`src/rtl/board_test_pkg.sv`:
```
// rtl/board_test_pkg.sv - shared types and sizes for the board adder self-test
package board_test_pkg;

  typedef enum logic [1:0] {
    IDLE = 2'd0,
    P3   = 2'd1,
    P4   = 2'd2,
    DONE = 2'd3
  } state_t;

  localparam int N3    = 64;
  localparam int N4    = 256;
  localparam int ERR_W = 9;
  localparam int SUM_W = 5;

endpackage

```
`src/rtl/bist_vector_gen.sv`:
```
// rtl/bist_vector_gen.sv - settle timer, vector index and phase for the adder sweep
module bist_vector_gen
  import board_test_pkg::*;
#(
  parameter int SETTLE = 2
) (
  input  logic       clk,
  input  logic       reset,
  input  logic       load,
  input  logic       run,
  output logic [2:0] op_a,
  output logic [2:0] op_b,
  output logic [3:0] op_c,
  output logic [3:0] op_d,
  output logic       phase,
  output logic       sample,
  output logic       last
);

  localparam logic [3:0] SETTLE_CNT = 4'(SETTLE);
  localparam logic [7:0] LAST3      = 8'(N3 - 1);
  localparam logic [7:0] LAST4      = 8'(N4 - 1);

  logic [3:0] settle_cnt;
  logic [7:0] idx;

  // The sum is taken on the final cycle of each vector's hold window.
  assign sample = run && (settle_cnt == 4'd0);
  assign last   = phase ? (idx == LAST4) : (idx == LAST3);

  // Operands are forced to zero whenever no run is in progress, and the idle adder sees zeros.
  assign op_a = (run && !phase) ? idx[5:3] : 3'd0;
  assign op_b = (run && !phase) ? idx[2:0] : 3'd0;
  assign op_c = (run &&  phase) ? idx[7:4] : 4'd0;
  assign op_d = (run &&  phase) ? idx[3:0] : 4'd0;

  // Count down each hold window, then step the index; wrap into the 4-bit phase after vector 63.
  always_ff @(posedge clk or negedge reset) begin
    if (!reset) begin
      settle_cnt <= 4'd0;
      idx        <= 8'd0;
      phase      <= 1'b0;
    end else if (load) begin
      settle_cnt <= SETTLE_CNT;
      idx        <= 8'd0;
      phase      <= 1'b0;
    end else if (run) begin
      if (settle_cnt == 4'd0) begin
        settle_cnt <= SETTLE_CNT;
        if (last) begin
          idx   <= 8'd0;
          phase <= ~phase;
        end else begin
          idx <= idx + 8'd1;
        end
      end else begin
        settle_cnt <= settle_cnt - 4'd1;
      end
    end
  end

endmodule

```
`src/rtl/board_adder_bist.sv`:
```
// rtl/board_adder_bist.sv - self-test sequencer sweeping the 3-bit and 4-bit board adders
module board_adder_bist
  import board_test_pkg::*;
#(
  parameter int SETTLE = 2
) (
  input  logic             clk,
  input  logic             reset,
  input  logic             start,
  input  logic             abort,
  output logic [2:0]       add_a,
  output logic [2:0]       add_b,
  input  logic [3:0]       sum_ab,
  output logic [3:0]       add_c,
  output logic [3:0]       add_d,
  input  logic [4:0]       sum_cd,
  output logic             busy,
  output logic             done,
  output logic             pass,
  output logic [ERR_W-1:0] err_count,
  output logic             fail_valid,
  output logic             fail_phase,
  output logic [3:0]       fail_a,
  output logic [3:0]       fail_b,
  output logic [SUM_W-1:0] fail_sum
);

  state_t           state;
  logic             go;
  logic             phase;
  logic             sample;
  logic             last;
  logic             mismatch;
  logic [3:0]       golden_ab;
  logic [SUM_W-1:0] golden_cd;

  // Abort beats a coincident start while idle; a finished run restarts on start alone.
  assign go = ((state == IDLE) && start && !abort) || ((state == DONE) && start);

  bist_vector_gen #(
    .SETTLE (SETTLE)
  ) u_vec (
    .clk    (clk),
    .reset  (reset),
    .load   (go),
    .run    (busy),
    .op_a   (add_a),
    .op_b   (add_b),
    .op_c   (add_c),
    .op_d   (add_d),
    .phase  (phase),
    .sample (sample),
    .last   (last)
  );

  // Golden sums at the adders' native widths; compares are exact.
  assign golden_ab = {1'b0, add_a} + {1'b0, add_b};
  assign golden_cd = {1'b0, add_c} + {1'b0, add_d};
  assign mismatch  = phase ? (sum_cd != golden_cd) : (sum_ab != golden_ab);

  assign pass = done && (err_count == '0);

  // Run sequencing, error counting and first-failure capture.
  always_ff @(posedge clk or negedge reset) begin
    if (!reset) begin
      state      <= IDLE;
      busy       <= 1'b0;
      done       <= 1'b0;
      err_count  <= '0;
      fail_valid <= 1'b0;
      fail_phase <= 1'b0;
      fail_a     <= 4'd0;
      fail_b     <= 4'd0;
      fail_sum   <= '0;
    end else begin
      case (state)
        IDLE, DONE: begin
          if (go) begin
            state      <= P3;
            busy       <= 1'b1;
            done       <= 1'b0;
            err_count  <= '0;
            fail_valid <= 1'b0;
            fail_phase <= 1'b0;
            fail_a     <= 4'd0;
            fail_b     <= 4'd0;
            fail_sum   <= '0;
          end
        end
        P3, P4: begin
          if (abort) begin
            state <= IDLE;
            busy  <= 1'b0;
            done  <= 1'b0;
          end else if (sample) begin
            if (mismatch) begin
              if (err_count != '1) err_count <= err_count + ERR_W'(1);
              if (!fail_valid) begin
                fail_valid <= 1'b1;
                fail_phase <= phase;
                fail_a     <= phase ? add_c  : {1'b0, add_a};
                fail_b     <= phase ? add_d  : {1'b0, add_b};
                fail_sum   <= phase ? sum_cd : {1'b0, sum_ab};
              end
            end
            if (last) begin
              if (state == P3) begin
                state <= P4;
              end else begin
                state <= DONE;
                busy  <= 1'b0;
                done  <= 1'b1;
              end
            end
          end
        end
        default: state <= IDLE;
      endcase
    end
  end

endmodule

```
`config.mk`:
```
export PLATFORM = ihp-sg13g2
export DESIGN_NAME = board_adder_bist
export DESIGN_NICKNAME = d
export VERILOG_FILES = /design/src/rtl/board_test_pkg.sv /design/src/rtl/bist_vector_gen.sv /design/src/rtl/board_adder_bist.sv
export SDC_FILE = /design/constraint.sdc
export NUM_CORES = 1
export LEC_CHECK = 0
export ABC_AREA = 1
export BUFFER_PORTS_ARGS = -buffer_cell sg13g2_buf_2
export CAP_MARGIN = 20
export CORE_ASPECT_RATIO = 0.7
export CORE_MARGIN = 17
export CORE_UTILIZATION = 45
export DETAILED_ROUTE_END_ITERATION = 7
export HOLD_SLACK_MARGIN = 0.08
export PLACE_DENSITY = 0.67
export REMOVE_ABC_BUFFERS = 1
export SYNTH_ARGS = -nofsm -noshare
export SYNTH_HDL_FRONTEND = slang
export SYNTH_SLANG_ARGS = --single-unit
```
`constraint.sdc`:
```
create_clock -name clk -period 3.05 [get_ports clk]
set_clock_uncertainty 0.1 [all_clocks]
set_input_delay 0.1525 -clock clk [delete_from_list [all_inputs] [get_ports clk]]
set_output_delay 0.1525 -clock clk [all_outputs]
set_load 0.03 [all_outputs]
```
==> out/qor.txt, run 1 <==
Outcome: finished clean
Rows: 22
Largest net degree at the start of global routing: 9
Total CTS buffers: 9
Placeable core area: 0.01026 mm2
CP arrival: 2.34 ns
Peak supply drop: 5.502 mV
Crit-path max FO: 8
Post-cts repair resize count: 0
PwrDens: 333.1 mW/mm2
First-pass GRT wire length: 16.05 mm
Pleak: 321.7 nW
Clock power share: 13.5%
DPL Wire Length: 8.182 mm
# Taps: 0
DIE AREA: 0.01903 mm2
Metal3 usage: 12.51%
Total gr overflow: 0
Final Max Slew Viols: 0
Required time of the worst setup path: 3.06 ns
Clock latency at the later pin of the worst-skew pair: 0.23 ns
Setup CP Type: register to register
Ports: 54
Sequential-to-total area share from yosys stat: 41.65%
Share of layout cells above drive strength 1: 23.74%
RSZ-0062 raised after global routing: no
Worst Hold Launch: abort
Root Buffer: buf_4
Vias: 2560
R2R depth: 19
Launch point of the worst reg-to-reg path: u_vec.phase$_DFFE_PN0P_
Internal power: 1.180 mW
Gpl congestion: 0.4815
CTS max path bufs: 2
Metal2 Use GR: 17.75%
Top FF cell, synth: dfrbpq_1
CTS sink cnt: 41
DRT antenna net count: 0
GR Util Metal4: 0.1459%
DRC viols: 0
Top-area cell type share of the netlist area: 41.65%
First-pass iteration count of the detailed router: 4
Pins over their fanout limit: 0
Fill count: 599
Hold/Removal Path Class: primary input to register
Htree depth: 3
Tcrit/Tclk final: 76.37%
Synthesized instance count: 358
Switching part of the total power: 35.11%
Area growth syn-to-layout: 13.21%
Sw Pwr: 0.6385 mW
Combinational share of power: 35.2%
Antenna diodes: 0
Register bit total from synthesis: 41
Most frequent cell after synthesis: nand2_1
Post-CTS Setup Repair Bufs: 0
Slew @ Worst Pin: 0.2856 ns
Commonest cells post-synth: 65 x nand2_1, 44 x nor2_1, 41 x dfrbpq_1
Drt total wl: 10.14 mm
Synth area leader: dfrbpq_1
Crit path launch: u_vec.phase$_DFFE_PN0P_
Synthesized area per cell: 13.47 um2
Via/cell ratio: 5.845
Global-route usage over all layers: 7.455%
Total number of yosys warnings: 1
Fin crit period: 2.329 ns
Die width: 157.7 um
Final Hold Viols: 0
Clock Pin Slew Worst Setup and Hold Paths: 0.05 ns
Setup crit start kind: register
Post-synth design cell area: 0.004823 mm2
CTS tree: done
Part of the power in registers: 51.3%
Initial antenna violation count: 0
Starting Density: 47.01%
Die Y: 120.6 um
Port bufs: 53
Max Cap Viol: 0
Netlist cell types: 30
Core Util, Final: 53.22%
DR WL/cell: 23.15 um
Worst setup EP type: register
Synth top area cells: dfrbpq_1 42%, nand2_1 9.8%, nand2_2 6.8%, nor2_1 6.6%, nand3_1 6.6%
Worst Hold Path Cells: 4
Max_slew headroom: 88.61%
Fin Setup TNS: 0 ns
Busiest grt layer: Metal2
Initial detailed-routing violation count: 91
Layout Nets: 446
Final Setup Violations: 0
Max Freq: 429.3 MHz
Vias in the first global route: 2602
## routing by layer
| layer | routed length [um] | up-vias |
|---|---|---|
| Metal5 | 0 | - |
| Metal4 | 418 | 0 |
| Metal3 | 4694 | 80 |
| Metal2 | 5028 | 1136 |
| Metal1 | - | 1344 |
## path summary, 6_finish.rpt
path	slack (ns)	end
max	0.72	err_count[7]$_DFFE_PN0P_
min	0.10	done$_DFFE_PN0P_
max reg2reg	0.72	err_count[7]$_DFFE_PN0P_
min reg2reg	0.19	fail_a[0]$_DFFE_PN0P_
max in group asynchronous	1.71	state[0]$_DFFE_PN0P_
min in group asynchronous	0.42	err_count[0]$_DFFE_PN0P_
## sequential cells by signal, indices dropped and copies added (netlist names)
register and flops:
u_vec.settle_cnt 4, state 2, busy 1, fail_a 4
fail_phase 1, err_count 9, fail_valid 1, u_vec.idx 8
fail_sum 5, u_vec.phase 1, done 1, fail_b 4
## final cells by class
cell class / count / area (um2) / share of cell area [%]
Multi-Input combinational cell: 266 / 2402 / 44.00
Sequential cell: 41 / 2009 / 36.79
Timing Repair Buffer: 75 / 649.6 / 11.90
Inverter: 40 / 230.4 / 4.221
Clock buffer: 9 / 130.6 / 2.393
Clock inverter: 7 / 38.10 / 0.6979
## layout by cell type, fill, tap and decap left out, drive strengths merged, types with 2 or more instances in the layout
master / netlist / final
nand2: 95 / 95
buf: 11 / 83
nor2: 51 / 51
inv: 40 / 47
dfrbpq: 41 / 41
nand3: 35 / 35
nor3: 22 / 22
a21oi: 20 / 20
o21ai: 15 / 15
xnor2: 9 / 9
nor2b: 3 / 3
a221oi: 3 / 3
nand2b: 3 / 3
nor4: 2 / 2
nand3b: 2 / 2
## cells by family (layout without fill, tap and decap cells)
group                     count (synthesis)  in the layout  share of synthesized area [%]
AOI/OAI and AO/OA                        40             40                          8.201
xor gates and xnor gates                  9              9                          2.709
buffers and inverters                    51            131                          8.540
DFF                                      41             41                          41.65
muxes                                     1              1                         0.3762
and+or+nand+nor                         216            216                          38.53
## worst max-delay path: stages, from the launching register on
cell and delay [ns]:
dfrbpq_1 0.20, buf_1 0.22, inv_8 0.05, nand2_2 0.04, buf_1 0.18, nor2_1 0.11
o21ai_1 0.13, nand2b_2 0.13, nand2_1 0.06, nand2b_1 0.05, nand3_1 0.08, nor2_1 0.12
nor2_2 0.06, nand2_2 0.05, nand2_2 0.08, buf_1 0.15, buf_1 0.16, nand2_2 0.11
nand2_1 0.07, nand2_1 0.04
## power by group through the flow
stage | Sequential [mW] | Combinational [mW] | Clock [mW]
after global routing | 0.940 | 0.721 | 0.279
after global placement | 0.940 | 0.629 | 0
after floorplan | 0.981 | 0.370 | 0
final | 0.932 | 0.640 | 0.246
after CTS | 0.932 | 0.644 | 0.255
after detailed placement | 0.944 | 0.637 | 0
## repair_timing
item / 4_1_cts / 5_1_grt
setup endpoints to repair: 0 / 0
hold buffers: 1 / 0
hold endpoints to repair: 4 / 0
## metrics by stage
step           std cells  hold WS, ns  worst slack (ns)  power (mW)  area, um2
2_1_floorplan        347       0.1495            0.8286       1.352       4641
3_3_place_gp         421       0.1716            0.8751       1.569       5274
3_5_place_dp         421       0.1800            0.7468       1.581       5274
4_1_cts              438      0.09546            0.7216       1.830       5460
5_1_grt              438      0.08483            0.4470       1.940       5460
6_report             438       0.1032            0.7208       1.819       5460
Power figures use the tool's default switching activity.
==> run 2, diff against run 1 <==
--- a/config.mk
+++ b/config.mk
@@ -13,7 +13,7 @@
 export CORE_UTILIZATION = 45
 export DETAILED_ROUTE_END_ITERATION = 7
 export HOLD_SLACK_MARGIN = 0.08
-export PLACE_DENSITY = 0.67
+export PLACE_DENSITY = 0.7
 export REMOVE_ABC_BUFFERS = 1
 export SYNTH_ARGS = -nofsm -noshare
 export SYNTH_HDL_FRONTEND = slang
==> constraint.sdc (replaced) <==
create_clock -name clk -period 2.11 [get_ports clk]
set_clock_uncertainty 0.1 [all_clocks]
set_input_delay 0.1055 -clock clk [delete_from_list [all_inputs] [get_ports clk]]
set_output_delay 0.1055 -clock clk [all_outputs]
set_load 0.03 [all_outputs]
==> run 2 against run 1 <==
Sequential power up 45%. Utilization up 2.1 points. Die area unchanged. Worst hold slack worse by 0.0048 ns. Design area up 4.0%. Via count up 0.20%. Total power up 49%. Fmax up 20%. Sequential share of layout area down 1.4 points. Clock power up 42%. First-iteration DRC count up 49%. Non-clock buffer count up 16.
==> out/qor.txt, run 2 (same netlist as run 1, synthesis figures left out) <==
Outcome: finished clean
Root Buffer: buf_4
Initial antenna violation count: 0 (unchanged)
DP Cell Count: 424 (+0.71%)
Final Max Slew Viols: 0 (unchanged)
Pleak: 310.5 nW (-3.5%)
Final Hold Viols: 0 (unchanged)
Clock Pin Slew Worst Setup and Hold Paths: 0.04 ns (about the same)
Register area: 0.002010 mm2 (about the same)
Setup crit start kind: register
Gpl congestion: 0.4616 (-4.1%)
Die Y: 120.6 um (unchanged)
First-pass iteration count of the detailed router: 4 (unchanged)
Largest Register: err_count
Slew @ Worst Pin: 0.2391 ns (-0.04654 ns)
Drt total wl: 10.07 mm (-0.73%)
DRT antenna net count: 0 (unchanged)
CTS max path bufs: 2 (unchanged)
CTS tree: done
Clock power share: 12.9% (-0.6 points)
Fin crit period: 1.946 ns (-0.3834 ns)
Metal3 usage: 12.14% (-0.38 points)
Worst Hold Path Cells: 5 (+1)
Metal4 wire length: 329 um (-21%)
Area growth syn-to-layout: 17.76%
DPL Wire Length: 8.234 mm (+0.64%)
Fin cells: 454 (+3.7%)
Tcrit/Tclk final: 92.22% (+16 points)
Setup CP Type: register to register
First-pass GRT wire length: 16.12 mm (+0.45%)
Share of layout cells above drive strength 1: 24.23% (+0.48 points)
Sw Pwr: 0.9395 mW (+47%)
Initial detailed-routing violation count: 136 (+49%)
Commonest non-fill, non-tap cells in the layout: 65 x nand2_1, 56 x buf_2, 46 x inv_1, 44 x nor2_1, 40 x dfrbpq_1
Final non-filler cell area: 0.005679 mm2 (+4.0%)
Placeable core area: 0.01026 mm2 (unchanged)
Area of the multi-input gates: 0.002410 mm2 (+0.30%)
Part of the power in registers: 49.9% (-1.4 points)
DRC viols: 0 (unchanged)
Htree depth: 3 (unchanged)
Total gr overflow: 0 (unchanged)
Largest net degree at the start of global routing: 9 (unchanged)
Antenna diodes: 0 (unchanged)
Combinational share of power: 37.2% (+2.0 points)
PwrDens: 476.3 mW/mm2 (+43%)
GR Util Metal4: 0% (-0.15 points)
Launch point of the worst reg-to-reg path: busy$_DFFE_PN0P_
Fin Setup TNS: 0 ns (unchanged)
Layout Nets: 462 (+3.6%)
Fill count: 605 (+1.0%)
Metal2 Use GR: 18.21% (+0.46 points)
Internal power: 1.765 mW (+50%)
Switching part of the total power: 34.73% (-0.38 points)
Crit-path max FO: 8 (unchanged)
Peak supply drop: 7.282 mV (+32%)
Endpoint of the worst hold path: fail_sum[1]$_DFFE_PN0P_
Commonest non-fill, non-tap cell in the layout: nand2_1
DIE AREA: 0.01903 mm2 (unchanged)
Max_slew headroom: 90.47% (+1.9 points)
Clock latency at the later pin of the worst-skew pair: 0.23 ns (about the same)
Final Setup Violations: 0 (unchanged)
Slowest stage delay, CP: 0.23 ns (about the same)
RSZ-0062 raised after global routing: no
Metal2 wire length: 5.089 mm (+1.2%)
Biggest registers after layout: err_count x9, u_vec.idx x8, fail_sum x5
Core Util, Final: 55.36% (+2.1 points)
Slowest cell on the critical path: dfrbpq_1
R2R setup slack: 0.16 ns (-0.56 ns)
Ports: 54 (unchanged)
R2r endpoint: err_count[6]$_DFFE_PN0P_
Max reg flops: 9 (unchanged)
Vias in the first global route: 2581 (-0.81%)
Via/cell ratio: 5.650 (-3.3%)
Metal3 wire len: 4.647 mm (-1.0%)
Max Freq: 513.9 MHz (+20%)
Kind of cell adding the most delay to the critical path: simple AND/OR/NAND/NOR gates
# Taps: 0 (unchanged)
Max Cap Viol: 0 (unchanged)
Starting Density: 47.01% (unchanged)
Busiest grt layer: Metal2
Bufs and invs on worst path: 3 (-2)
Worst Hold Launch: sum_cd[1]
CP arrival: 1.96 ns (-0.38 ns)
Die width: 157.7 um (unchanged)
Dpl cell area: 0.005303 mm2 (+0.55%)
Required time of the worst setup path: 2.12 ns (-0.94 ns)
R2R depth: 16 (-3)
Worst setup EP type: register
Vias: 2565 (+0.20%)
Global-route usage over all layers: 7.417% (-0.037 points)
Hold/Removal Path Class: primary input to register
Rows: 22 (unchanged)
Port bufs: 53 (unchanged)
CP Cell Sequence: nand2_2 > buf_1 > nor3_2 > a21oi_2 > o21ai_1 > nand2_2 > nand2_1 > nand2_1 > nand2_1 > nand3_1 > nand2_2 > nand2_2 > buf_2 > buf_2 > nand3_1 > nand2_1
Total CTS buffers: 9 (unchanged)
DR WL/cell: 22.17 um (-4.2%)
Pins over their fanout limit: 0 (unchanged)
CTS sink cnt: 41 (unchanged)
## run 2: how the worst max path moves through the flow
stage | start | end | depth (start not counted)
3_3_place_gp | u_vec.phase$_DFFE_PN0P_ | err_count[4]$_DFFE_PN0P_ | 14
4_1_cts | u_vec.phase$_DFFE_PN0P_ | err_count[6]$_DFFE_PN0P_ | 16
2_1_floorplan | state[1]$_DFFE_PN0P_ | fail_b[0]$_DFFE_PN0P_ | 10
6_report | busy$_DFFE_PN0P_ | err_count[6]$_DFFE_PN0P_ | 16
3_5_place_dp | u_vec.phase$_DFFE_PN0P_ | err_count[6]$_DFFE_PN0P_ | 16
5_1_grt | busy$_DFFE_PN0P_ | fail_sum[2]$_DFFE_PN0P_ | 17
## run 2: per-layer routing
| metal | share of wire (%) | vias up |
|---|---|---|
| Metal3 | 46 | 59 |
| Metal4 | 3.3 | 0 |
| Metal1 | - | 1377 |
| Metal2 | 51 | 1129 |
| Metal5 | 0 | - |
## run 2: metrics by stage
step | power, mW | setup WS, ns | hold WS, ns
finish | 2.705 | 0.1642 | 0.09844
global route | 2.871 | 0.01151 | 0.1107
CTS | 2.715 | 0.003934 | 0.08577
detailed placement | 2.325 | 0.01768 | 0.1729
global placement | 2.293 | 0.1995 | 0.1719
floorplan | 1.954 | -0.1114 | 0.1025
## run 2: worst reg2reg max path, stage delays in order (launching register included)
cell	delay (ns)
dfrbpq_1	0.23
nand2_2	0.11
buf_1	0.14
nor3_2	0.12
a21oi_2	0.10
o21ai_1	0.17
nand2_2	0.09
nand2_1	0.05
nand2_1	0.05
nand2_1	0.04
nand3_1	0.12
nand2_2	0.07
nand2_2	0.07
buf_2	0.13
buf_2	0.13
nand3_1	0.06
nand2_1	0.06
## run 2: layout make-up
type	instances	area share, %
clock buffers	9	2.300
clock inverters	7	0.6709
inverters	40	4.058
multi-input cells	266	42.43
flip-flops and latches	41	35.40
repair buffers	91	15.14
## run 2: what timing repair did
item / CTS / global route
hold buffers: 10 / 0
hold endpoints to repair: 11 / 0
setup buffers: 0 / 4
setup endpoints to repair: 0 / 21
resized for setup: 0 / 5
## run 2: power by group through the flow
stage / clock [mW] / sequential, mW / combinational, mW
final: 0.349 / 1.35 / 1.01
after global routing: 0.394 / 1.36 / 1.12
after CTS: 0.362 / 1.35 / 1.00
after detailed placement: 0 / 1.36 / 0.963
after global placement: 0 / 1.36 / 0.933
after floorplan: 0 / 1.42 / 0.535
==> run 3, diff against run 2 <==
--- a/config.mk
+++ b/config.mk
@@ -14,7 +14,6 @@
 export DETAILED_ROUTE_END_ITERATION = 7
 export HOLD_SLACK_MARGIN = 0.08
 export PLACE_DENSITY = 0.7
-export REMOVE_ABC_BUFFERS = 1
 export SYNTH_ARGS = -nofsm -noshare
 export SYNTH_HDL_FRONTEND = slang
 export SYNTH_SLANG_ARGS = --single-unit
==> run 3 against run 2 <==
Utilization is 0.071 points higher. Global-route usage is 0.080 points lower. Register-to-register slack better by 0.04 ns. Worst hold slack worse by 0.0028 ns. Die area stayed put. Fmax is 1.9% higher. Clock power is 2% higher. Critical path depth is 1 higher. Critical path type unchanged. Largest power group unchanged.
==> out/qor.txt, run 3 (same netlist as run 1, synthesis figures left out) <==
Placeable core area: 0.01026 mm2 (unchanged)
Outcome: finished clean
Largest Register: err_count
Root Buffer: buf_4
Fin Setup TNS: 0 ns (unchanged)
Vias in the first global route: 2664 (+3.2%)
# Taps: 0 (unchanged)
Share of layout cells above drive strength 1: 24.01% (-0.22 points)
Max reg flops: 9 (unchanged)
Largest net degree at the start of global routing: 9 (unchanged)
Max Freq: 523.6 MHz (+1.9%)
GR Util Metal4: 0.09728% (+0.097 points)
Max Cap Viol: 0 (unchanged)
CTS max path bufs: 2 (unchanged)
Crit-path max FO: 8 (unchanged)
Setup CP Type: register to register
Power, Total: 2.741 mW (+1.3%)
Clock power share: 12.9% (about the same)
Drt total wl: 10.01 mm (-0.54%)
Metal3 wire len: 5.178 mm (+11%)
Gpl congestion: 0.4910 (+6.4%)
Register area: 0.002009 mm2 (about the same)
Area growth syn-to-layout: 17.91%
Hold/Removal Path Class: primary input to register
Total CTS buffers: 9 (unchanged)
Commonest non-fill, non-tap cells in the layout: 65 x nand2_1, 56 x buf_2, 46 x inv_1, 44 x nor2_1, 41 x dfrbpq_1
Clock latency at the later pin of the worst-skew pair: 0.23 ns (about the same)
CTS sink cnt: 41 (unchanged)
DR WL/cell: 22.05 um (-0.54%)
Via/cell ratio: 5.652 (about the same)
PwrDens: 482.1 mW/mm2 (+1.2%)
Max_slew headroom: 90.02% (-0.45 points)
WHS: 0.09564 ns (-0.002807 ns)
CP arrival: 1.92 ns (-0.04 ns)
Slew @ Worst Pin: 0.2503 ns (+0.01124 ns)
Die width: 157.7 um (unchanged)
DRC viols: 0 (unchanged)
Commonest non-fill, non-tap cell in the layout: nand2_1
Fin crit period: 1.910 ns (-0.03602 ns)
Metal2 wire length: 4.621 mm (-9.2%)
Busiest grt layer: Metal2
DPL Wire Length: 8.018 mm (-2.6%)
DIE AREA: 0.01903 mm2 (unchanged)
Layout Nets: 462 (unchanged)
Part of the power in registers: 49.0% (-0.9 points)
Final Max Slew Viols: 0 (unchanged)
Slowest stage delay, CP: 0.19 ns (-0.04 ns)
Fill count: 631 (+4.3%)
Initial detailed-routing violation count: 146 (+7.4%)
Port bufs: 53 (unchanged)
Combinational share of power: 38.1% (+0.9 points)
Tcrit/Tclk final: 90.51% (-1.7 points)
Htree depth: 3 (unchanged)
Clock Pin Slew Worst Setup and Hold Paths: 0.04 ns (about the same)
Required time of the worst setup path: 2.12 ns (about the same)
Metal3 usage: 14.00% (+1.9 points)
Slowest cell on the critical path: dfrbpq_1
Vias: 2566 (+0.039%)
Pins over their fanout limit: 0 (unchanged)
Post-Syn Nets: 371
Pleak: 304.1 nW (-2.1%)
Metal2 Use GR: 15.35% (-2.9 points)
Crit-path most repeated cell: nand2_2
First-pass GRT wire length: 16.09 mm (-0.17%)
Setup crit start kind: register
Final Hold Viols: 0 (unchanged)
Biggest registers after layout: err_count x9, u_vec.idx x8, fail_sum x5
Switching part of the total power: 34.58% (-0.15 points)
CP Cell Sequence: buf_2 > inv_8 > nand2_2 > nor2_2 > nand2_2 > nand2_1 > xnor2_1 > xnor2_1 > nand3_1 > nor2_1 > nor2_2 > nand2_2 > nand2_2 > nand2_2 > buf_8 > nand2_2 > nand2_2
Starting Density: 47.01% (unchanged)
Worst setup EP type: register
Internal power: 1.793 mW (+1.6%)
Peak supply drop: 5.275 mV (-28%)
Total gr overflow: 0 (unchanged)
Antenna diodes: 0 (unchanged)
Rows: 22 (unchanged)
Initial antenna violation count: 0 (unchanged)
Final Setup Violations: 0 (unchanged)
First-pass iteration count of the detailed router: 4 (unchanged)
Die Y: 120.6 um (unchanged)
Global-route usage over all layers: 7.338% (-0.080 points)
Area of the multi-input gates: 0.002402 mm2 (-0.30%)
RSZ-0062 raised after global routing: no
Sw Pwr: 0.9479 mW (+0.90%)
Metal4 wire length: 213 um (-35%)
DRT antenna net count: 0 (unchanged)
Ports: 54 (unchanged)
CTS tree: done
## run 3: cell count changes in the layout (fill, tap and decap cells not counted)
cell / before / now
buf_1: 24 / 23
dfrbpq_2: 1 / 0
buf_8: 0 / 1
nor3_1: 20 / 21
dfrbpq_1: 40 / 41
nor3_2: 2 / 1
## run 3: power groups by stage
stage               Combinational [mW]  Sequential [mW]  Clock, mW
floorplan                        0.636             1.41          0
global placement                 0.947             1.36          0
detailed placement               0.967             1.36          0
CTS                               1.01             1.34      0.364
global route                      1.16             1.36      0.395
finish                            1.04             1.34      0.355
## run 3: timing repair
action                     4_1_cts  5_1_grt
gates resized for setup          0        2
hold buffers                    10        0
hold endpoints to repair        10        0
setup buffers                    0        5
setup endpoints to repair        0       11
## run 3: layout make-up
| cell class | count | share of cell area [%] |
|---|---|---|
| flip-flops and latches | 41 | 35.32 |
| inverters | 40 | 4.052 |
| clock buffers | 9 | 2.297 |
| clock inverters | 7 | 0.6701 |
| repair buffers | 91 | 15.41 |
| multi-input cells | 266 | 42.25 |
## run 3: critical path: cells and delay by family, from the launching register on
family | cells | cell delay [ns]
flops | 1 | 0.19
xor+xnor | 2 | 0.22
simple gates | 12 | 0.99
buf+inv | 3 | 0.29
## run 3: path summary, 6_finish.rpt
path | slack (ns) | endpoint | cells past startpoint | start
worst max-delay path | 0.20 | fail_sum[1]$_DFFE_PN0P_ | 17 | u_vec.phase$_DFFE_PN0P_
worst min-delay path | 0.1 | err_count[8]$_DFFE_PN0P_ | 4 | start
worst max register to register | 0.20 | fail_sum[1]$_DFFE_PN0P_ | 17 | u_vec.phase$_DFFE_PN0P_
worst min register to register | 0.19 | u_vec.settle_cnt[3]$_DFFE_PN0P_ | 2 | u_vec.settle_cnt[3]$_DFFE_PN0P_
max in group asynchronous | 0.98 | u_vec.idx[0]$_DFFE_PN0P_ | 4 | reset
min in group asynchronous | 0.36 | err_count[3]$_DFFE_PN0P_ | 2 | reset
## run 3: per-stage QoR
stage                     cell area, um2  instances  setup slack (ns)  util (%)
after global placement              5314        423            0.2494     51.80
after detailed placement            5314        423            0.1915     51.80
after global routing                5686        454           0.03372     55.43
after CTS                           5646        449            0.1664     55.04
final                               5686        454            0.2002     55.43
after floorplan                     4823        358            0.2076         -
## run 3: layer usage
layer   vias to the layer above  part of all wire (%)
Metal4                        0                   2.1
Metal3                       44                    52
Metal2                     1149                    46
Metal5                        -                     0
Metal1                     1373                     -
